`config.mk`:
```
export PLATFORM = ihp-sg13g2
export DESIGN_NAME = data_out_write_arbiter
export DESIGN_NICKNAME = d
export VERILOG_FILES = /design/src/rtl/data_out_write_arbiter.sv
export SDC_FILE = /design/constraint.sdc
export NUM_CORES = 1
export LEC_CHECK = 0
export BUFFER_PORTS_ARGS = -buffer_cell sg13g2_buf_2
export CORE_UTILIZATION = 33
export CTS_CLUSTER_DIAMETER = 30
export DETAILED_ROUTE_END_ITERATION = 8
export HOLD_SLACK_MARGIN = 0.08
export PLACE_DENSITY = 0.66
export SYNTH_ARGS = -nofsm -noshare
export SYNTH_HDL_FRONTEND = slang
export SYNTH_SLANG_ARGS = --single-unit
```
`constraint.sdc`:
```
create_clock -name clk -period 1.6 [get_ports clk]
set_clock_uncertainty 0.1 [all_clocks]
set_input_delay 0.16 -clock clk [delete_from_list [all_inputs] [get_ports clk]]
set_output_delay 0.16 -clock clk [all_outputs]
set_load 0.01 [all_outputs]
```
`src/rtl/data_out_write_arbiter.sv`:
```
// rtl/data_out_write_arbiter.sv - round-robin arbiter sequencing writes/clears into a shared data_out register
// Three-state access: IDLE picks a requester, GRANT samples its data, WRITE commits and acks.
module data_out_write_arbiter #(
  parameter int NUM_REQ = 4,
  parameter int DATA_W  = 8,
  parameter int CNT_W   = 16
) (
  input  logic                        clk,
  input  logic                        rst_n,
  input  logic [NUM_REQ-1:0]          req,
  input  logic [NUM_REQ-1:0]          clr,
  input  logic [NUM_REQ*DATA_W-1:0]   wdata,
  input  logic                        soft_clr,
  output logic [NUM_REQ-1:0]          grant,
  output logic [NUM_REQ-1:0]          ack,
  output logic                        busy,
  output logic [DATA_W-1:0]           data_out,
  output logic [CNT_W-1:0]            wr_count
);

  localparam int PTR_W = $clog2(NUM_REQ);

  typedef enum logic [1:0] {
    IDLE  = 2'd0,
    GRANT = 2'd1,
    WRITE = 2'd2
  } state_t;

  state_t              r_state;
  state_t              w_next_state;
  logic [NUM_REQ-1:0]  r_grant;
  logic [NUM_REQ-1:0]  r_ack;
  logic [PTR_W-1:0]    r_gidx;
  logic [PTR_W-1:0]    r_ptr;
  logic [DATA_W-1:0]   r_sel_data;
  logic [DATA_W-1:0]   r_data_out;
  logic [CNT_W-1:0]    r_cnt;

  logic                w_load_grant;
  logic                w_latch;
  logic                w_abort;
  logic                w_commit;
  logic [PTR_W-1:0]    w_pick;
  logic [PTR_W-1:0]    w_ptr_next;

  // First asserted request at or above the priority pointer, wrapping around.
  function automatic logic [PTR_W-1:0] rr_pick(input logic [NUM_REQ-1:0] r,
                                                input logic [PTR_W-1:0]   p);
    logic [PTR_W-1:0] sel;
    logic             found;
    int               c;
    sel   = p;
    found = 1'b0;
    for (int k = 0; k < NUM_REQ; k++) begin
      c = (int'(p) + k) % NUM_REQ;
      if (!found && r[PTR_W'(c)]) begin
        found = 1'b1;
        sel   = PTR_W'(c);
      end
    end
    return sel;
  endfunction

  assign w_pick     = rr_pick(req, r_ptr);
  assign w_ptr_next = (r_gidx == PTR_W'(NUM_REQ - 1)) ? '0 : r_gidx + 1'b1;

  always_ff @(posedge clk or negedge rst_n) begin
    if (!rst_n) begin
      r_state <= IDLE;
    end else begin
      r_state <= w_next_state;
    end
  end

  always_comb begin
    w_next_state = r_state;
    w_load_grant = 1'b0;
    w_latch      = 1'b0;
    w_abort      = 1'b0;
    w_commit     = 1'b0;
    if (soft_clr) begin
      w_next_state = IDLE;
    end else begin
      case (r_state)
        IDLE: begin
          if (|req) begin
            w_load_grant = 1'b1;
            w_next_state = GRANT;
          end
        end
        GRANT: begin
          if (req[r_gidx]) begin
            w_latch      = 1'b1;
            w_next_state = WRITE;
          end else begin
            w_abort      = 1'b1;
            w_next_state = IDLE;
          end
        end
        WRITE: begin
          w_commit     = 1'b1;
          w_next_state = IDLE;
        end
        default: w_next_state = IDLE;
      endcase
    end
  end

  always_ff @(posedge clk or negedge rst_n) begin
    if (!rst_n) begin
      r_grant    <= '0;
      r_ack      <= '0;
      r_gidx     <= '0;
      r_ptr      <= '0;
      r_sel_data <= '0;
      r_data_out <= '0;
      r_cnt      <= '0;
    end else begin
      r_ack <= '0;
      if (soft_clr) begin
        // Cancels any in-flight access; counter and priority are left alone.
        r_grant    <= '0;
        r_data_out <= '0;
      end else begin
        if (w_load_grant) begin
          r_grant <= NUM_REQ'(1) << w_pick;
          r_gidx  <= w_pick;
        end
        if (w_latch) begin
          r_sel_data <= clr[r_gidx] ? '0 : wdata[r_gidx*DATA_W +: DATA_W];
        end
        if (w_abort) begin
          r_grant <= '0;
        end
        if (w_commit) begin
          r_data_out <= r_sel_data;
          r_ack      <= r_grant;
          r_cnt      <= r_cnt + 1'b1;
          r_ptr      <= w_ptr_next;
          r_grant    <= '0;
        end
      end
    end
  end

  assign grant    = r_grant;
  assign ack      = r_ack;
  assign busy     = (r_state != IDLE);
  assign data_out = r_data_out;
  assign wr_count = r_cnt;

endmodule

```
==> out/metrics.yaml, run 1 <==
yosys:
  yosys.area.top_type: "dfrbpq_1"
  seq_area_frac_synth: 0.5565
  syn_area_um2: 4050
  synth.avg_cell_area_um2: 20.15
  ys.flop_type: "dfrbpq_1"
  synthCells: 201
  netlist-cell-type-count: 28
  yosysWarnings: 1
  yosysTopAreaCellShare: 0.5565
  ys_seq_elements: 46
  synthTopCellsByArea: "dfrbpq_1, mux4_1, nand2_1, xnor2_1, nand2b_1"
  syn_nets: 244
die:
  io_pins: 76
  initial_core_util: 0.3466
  fp-row-count: 28
  tap_cells: 0
  dieArea_um2: 21250
  die_y_um: 145.8
  die_x_um: 145.8
  coreArea_um2: 11680
cells_and_area:
  stdcell_count: 296
  diodes: 0
  final_common_cell: "buf_2"
  final_cell_mix: "buf_2, dfrbpq_1, nand2_1"
  area_growth_pct: 21.68
  fin_nets: 339
  drive_gt1_frac: 0.2939
clock_network:
  clock_sinks: 46
  clkLatencyLatePin_ns: 0.23
  cts_tree: "done"
  cts-root-buf: "buf_4"
  cts_htree_levels: 3
  cts_setup_buffers: 0
  clk_pin_slew_ns: 0.04
  cts_buffer_depth: 2
  cts_buffers: 9
timing:
  hold_viol: 0
  setup_tns_ns: 0
  finalWorstSetupSlack_ns: 0.2115
  max_slew.worst_pin.slew_ns: 0.3642
  fin_crit_sh: 0.8678
  drv_fanout: 0
  drv_slew: 0
  rsz0062_at_grt: "no"
  relSlewSlack: 0.8548
  whs_ns: 0.08797
  setup_viol: 0
  fin_crit_ns: 1.389
  max_freq_mhz: 720.2
grt:
  metal2_usage: 0.1058
  use_metal4: 0
  grt_busiest_layer: "Metal2"
  track_usage: 0.04817
  grt_pass1_wl_um: 11380
  grt_max_degree: 9
  metal3_usage: 0.08839
  grt_pass1_vias: 1844
  antenna_found_initial: 0
  overflow: 0
pwr:
  p_int_mw: 2.474
  sw_frac_of_total: 0.2040
  comb_power_share: 0.232
  seqPwrFrac: 0.625
  p_sw_uw: 634.0
  clkPwrFrac: 0.143
  power.total_mw: 3.108
  powerDensity_nw_per_um2: 630.7
  leakage_nw: 447.5
  ir_worst_vdd_mv: 5.621
setup_path:
  critPathLaunchType: "register"
  required_ns: 1.61
  crit_type: "reg -> reg"
  crit_slowest_cell: "and4_1"
  crit_path_cell_trace: "nand2b_1 > nor4_2 > and4_1 > buf_1 > nand3_1 > xnor2_1"
  critPathTopFamily: "simple AND/OR/NAND/NOR gates"
  cp.arrival_ns: 1.40
  crit_buf_inv: 1
  max_stage_delay_ns: 0.30
  cp-end-kind: "register"
  cp_max_fo: 8
min_path:
  hp-class: "in -> reg"
routing:
  drtPass1Iterations: 4
  drt-initial-drc-count: 48
  via_count: 1695
  drcViolationCount: 0
  ant_nets: 0
  drt-total-wl_um: 7246
  wire_per_inst_um: 24.48
  viasPerCell: 5.726
run:
  maxCapViolCount: 0
place:
  dpl.cell_count: 284
  portBuffers: 75
  gp_congestion: 0.5822
  pre_cts_ws_ns: 0.2132
  place_hpwl_um: 5920
run_status:
  status: "finished clean"
-- worst paths after layout --
path	from	end	slack (ns)	depth (start not counted)
worst max-delay path	r_state[0]	wr_count[9]	0.21	6
max in group asynchronous	rst_n	r_ptr[0]	0.53	4
worst max register to register	r_state[0]	wr_count[9]	0.21	6
min in group asynchronous	rst_n	wr_count[7]	0.45	2
worst min-delay path	soft_clr	wr_count[3]	0.09	3
worst min register to register	r_sel_data[5]	r_sel_data[5]	0.18	2
-- power groups by stage --
stage / Sequential, mW / Clock (mW) / Combinational [mW]
2_1_floorplan: 1.93 / 0 / 0.570
3_3_place_gp: 1.96 / 0 / 0.728
3_5_place_dp: 1.97 / 0 / 0.726
4_1_cts: 1.95 / 0.461 / 0.731
5_1_grt: 1.97 / 0.505 / 0.797
6_report: 1.94 / 0.444 / 0.722
-- metal layers --
metal	vias up	part of all wire	wire length, um
Metal5	-	0	0
Metal4	0	0.0075	54
Metal3	17	0.53	3853
Metal2	746	0.46	3338
Metal1	932	-	-
-- logic make-up after synthesis --
kind of cell / synth area share
and+or+nand+nor: 0.1882
DFF: 0.5565
AOI/OAI and AO/OA: 0.06361
xor gates and xnor gates: 0.06093
buffers and inverters: 0.02778
muxes: 0.1030
-- repair_timing --
action                                 4_1_cts  5_1_grt
hold buffers                                 1        0
resized for setup                            0        0
endpoints found under the hold margin        5        0
-- state kept, by name, summed over array words and instances (netlist names) --
register    cells
grant           4
r_gidx          2
wr_count       16
r_sel_data      8
r_ptr           2
r_state         2
ack             4
data_out        8
-- metrics by stage --
stage | utilization | instance area [um^2]
final | 0.4217 | 4928
after global routing | 0.4217 | 4928
after CTS | 0.4217 | 4928
after detailed placement | 0.4082 | 4770
after global placement | 0.4082 | 4770
after floorplan | - | 4050
-- Yosys cell counts, types with 4 or more instances --
cell	n
a21oi_1	11
and2_1	6
buf_1	4
dfrbpq_1	46
inv_1	5
mux4_1	10
nand2_1	35
nand2b_1	12
nand3_1	7
nand4_1	5
nor2_1	6
o21ai_1	12
xnor2_1	14
-- worst min-delay path: stages --
cell,delay [ns]
buf_2,0.09
nor4_2,0.07
xor2_1,0.06
-- final cells by class --
type	count	area, um^2
inverter	5	27.22
fill	711	6757
clock buffer	9	130.6
timing repair buffer	92	821.9
sequential	46	2253
clock inverter	2	10.89
multi-input combinational	142	1684
No activity file was read; power rests on OpenSTA's default activity.
==> inputs of run 2 (changes only) <==
- PLACE_DENSITY: 0.66 -> 0.68
- clock period: 1.6 -> 1.2 ns (I/O delays scaled with it)
==> out/metrics.yaml, run 2 (synthesized netlist as in run 1, its figures left out) <==
run_status:
  status: "finished clean"
cells_and_area:
  fin_area_um2: 5069  # +2.9%
  multi_input_area_um2: 1702  # +1.1%
  utilization: 0.4339  # +0.01211
  diodes: 0  # unchanged
  final_common_cell: "buf_2"
  fillCellCount: 717  # +0.84%
  area_growth_pct: 25.18
  seq_area_um2: 2255  # about the same
  largest_register_ffs: 16  # unchanged
  final_cell_mix: "buf_2, dfrbpq_1, nand2_1"
  drive_gt1_frac: 0.3119  # +0.01798
  fin_nets: 354  # +4.4%
routing:
  wl_metal2_um: 3548  # +6.3%
  drcViolationCount: 0  # unchanged
  drt-total-wl_um: 7557  # +4.3%
  ant_nets: 0  # unchanged
  drt-initial-drc-count: 127  # +160%
  drtPass1Iterations: 4  # unchanged
  wl_metal4_um: 92  # +70%
  wire_per_inst_um: 24.30  # -0.74%
  wl_metal3_um: 3910  # +1.5%
  viasPerCell: 5.598  # -2.2%
  via_count: 1741  # +2.7%
clock_network:
  cts_htree_levels: 3  # unchanged
  cts-root-buf: "buf_4"
  cts_buffers: 9  # unchanged
  clock_sinks: 46  # unchanged
  clkLatencyLatePin_ns: 0.23  # about the same
  cts_tree: "done"
  cts_buffer_depth: 2  # unchanged
  clk_pin_slew_ns: 0.05  # about the same
pwr:
  comb_power_share: 0.252  # +0.020
  power.total_mw: 4.218  # +36%
  leakage_nw: 437.0  # -2.3%
  seqPwrFrac: 0.606  # -0.019
  p_int_mw: 3.343  # +35%
  ir_worst_vdd_mv: 10.34  # +84%
  clkPwrFrac: 0.141  # -0.002
  powerDensity_nw_per_um2: 832.0  # +32%
  p_sw_uw: 874.2  # +38%
  sw_frac_of_total: 0.2073  # +0.003290
setup_path:
  cp_max_fo: 8  # unchanged
  critPathLaunchType: "register"
  required_ns: 1.22  # -0.39 ns
  max_stage_delay_ns: 0.26  # -0.04 ns
  cp.arrival_ns: 1.16  # -0.24 ns
  crit_path_cell_trace: "nand2_2 > nor4_2 > and4_2 > buf_2 > nand2_1 > xnor2_1"
  cp-end-kind: "register"
  crit_slowest_cell: "and4_2"
  crit_type: "reg -> reg"
grt:
  grt_max_degree: 9  # unchanged
  antenna_found_initial: 0  # unchanged
  grt_pass1_vias: 1953  # +5.9%
  overflow: 0  # unchanged
  grt_pass1_wl_um: 12080  # +6.1%
  track_usage: 0.05051  # +0.002345
die:
  tap_cells: 0  # unchanged
  fp-row-count: 28  # unchanged
  io_pins: 76  # unchanged
  initial_core_util: 0.3466  # unchanged
  dieArea_um2: 21250  # unchanged
  die_x_um: 145.8  # unchanged
  die_y_um: 145.8  # unchanged
  coreArea_um2: 11680  # unchanged
timing:
  relSlewSlack: 0.9147  # +0.05994
  setup_viol: 0  # unchanged
  drv_slew: 0  # unchanged
  rsz0062_at_grt: "yes"
  max_freq_mhz: 872.8  # +21%
  fin_crit_ns: 1.146  # -0.2428 ns
  drv_fanout: 0  # unchanged
  hold_viol: 0  # unchanged
  setup_tns_ns: 0  # unchanged
  max_slew.worst_pin.slew_ns: 0.2139  # -0.1503 ns
  fin_crit_sh: 0.9548  # +0.08692
place:
  placed_area_um2: 4873  # +2.2%
  gp_congestion: 0.5556  # -4.6%
  portBuffers: 75  # unchanged
  place_hpwl_um: 6128  # +3.5%
min_path:
  hp-class: "in -> reg"
run:
  maxCapViolCount: 0  # unchanged
-- run 2: path summary, 6_finish.rpt --
| kind | startpoint | end | slack, ns | depth (start not counted) |
|---|---|---|---|---|
| setup / recovery | wr_count[2] | wr_count[7] | 0.05 | 6 |
| hold / removal | soft_clr | grant[1] | 0.11 | 4 |
| setup reg to reg | wr_count[2] | wr_count[7] | 0.05 | 6 |
| hold reg to reg | r_sel_data[5] | r_sel_data[5] | 0.19 | 2 |
| max in group asynchronous | rst_n | ack[0] | 0.26 | 4 |
| min in group asynchronous | rst_n | wr_count[8] | 0.38 | 2 |
-- run 2: cell type report --
class,count,area share
flip-flops and latches,46,0.4449
inverters,5,0.005369
repair buffers,107,0.1861
multi-input cells,142,0.3357
clock inverters,2,0.002147
clock buffers,9,0.02577
-- run 2: power by group through the flow --
stage | Combinational, mW | Sequential [mW] | Clock [mW]
2_1_floorplan | 0.760 | 2.57 | 0
3_5_place_dp | 1.06 | 2.58 | 0
5_1_grt | 1.17 | 2.58 | 0.670
6_report | 1.06 | 2.56 | 0.596
3_3_place_gp | 1.04 | 2.58 | 0
4_1_cts | 1.06 | 2.55 | 0.613
-- run 2: what timing repair did --
item / in CTS / in global routing
endpoints found under the hold margin: 1 / 0
pin swaps: 0 / 4
setup buffers: 0 / 1
resized for setup: 1 / 9
endpoints found under the setup margin: 2 / 12
hold buffers: 1 / 0
-- run 2: metrics by stage --
step	worst slack, ns	hold WS (ns)	std cells
floorplan	-0.07511	0.1170	201
global placement	0.03048	0.1703	298
detailed placement	0.0008152	0.1768	298
CTS	0.01522	0.09864	310
global route	-0.03377	0.1243	311
finish	0.05429	0.1116	311
-- run 2: worst max-delay path, delay by kind of cell (launching register included) --
kind                      cells  cell delay (ns)
xor gates and xnor gates      1             0.09
buffers and inverters         1             0.11
DFF                           1             0.19
and+or+nand+nor               4             0.53
-- run 2: routing by layer --
metal | share of wire | global-route usage
Metal2 | 0.47 | 0.1145
Metal3 | 0.52 | 0.09003
Metal5 | 0.00079 | 0
Metal4 | 0.012 | 0
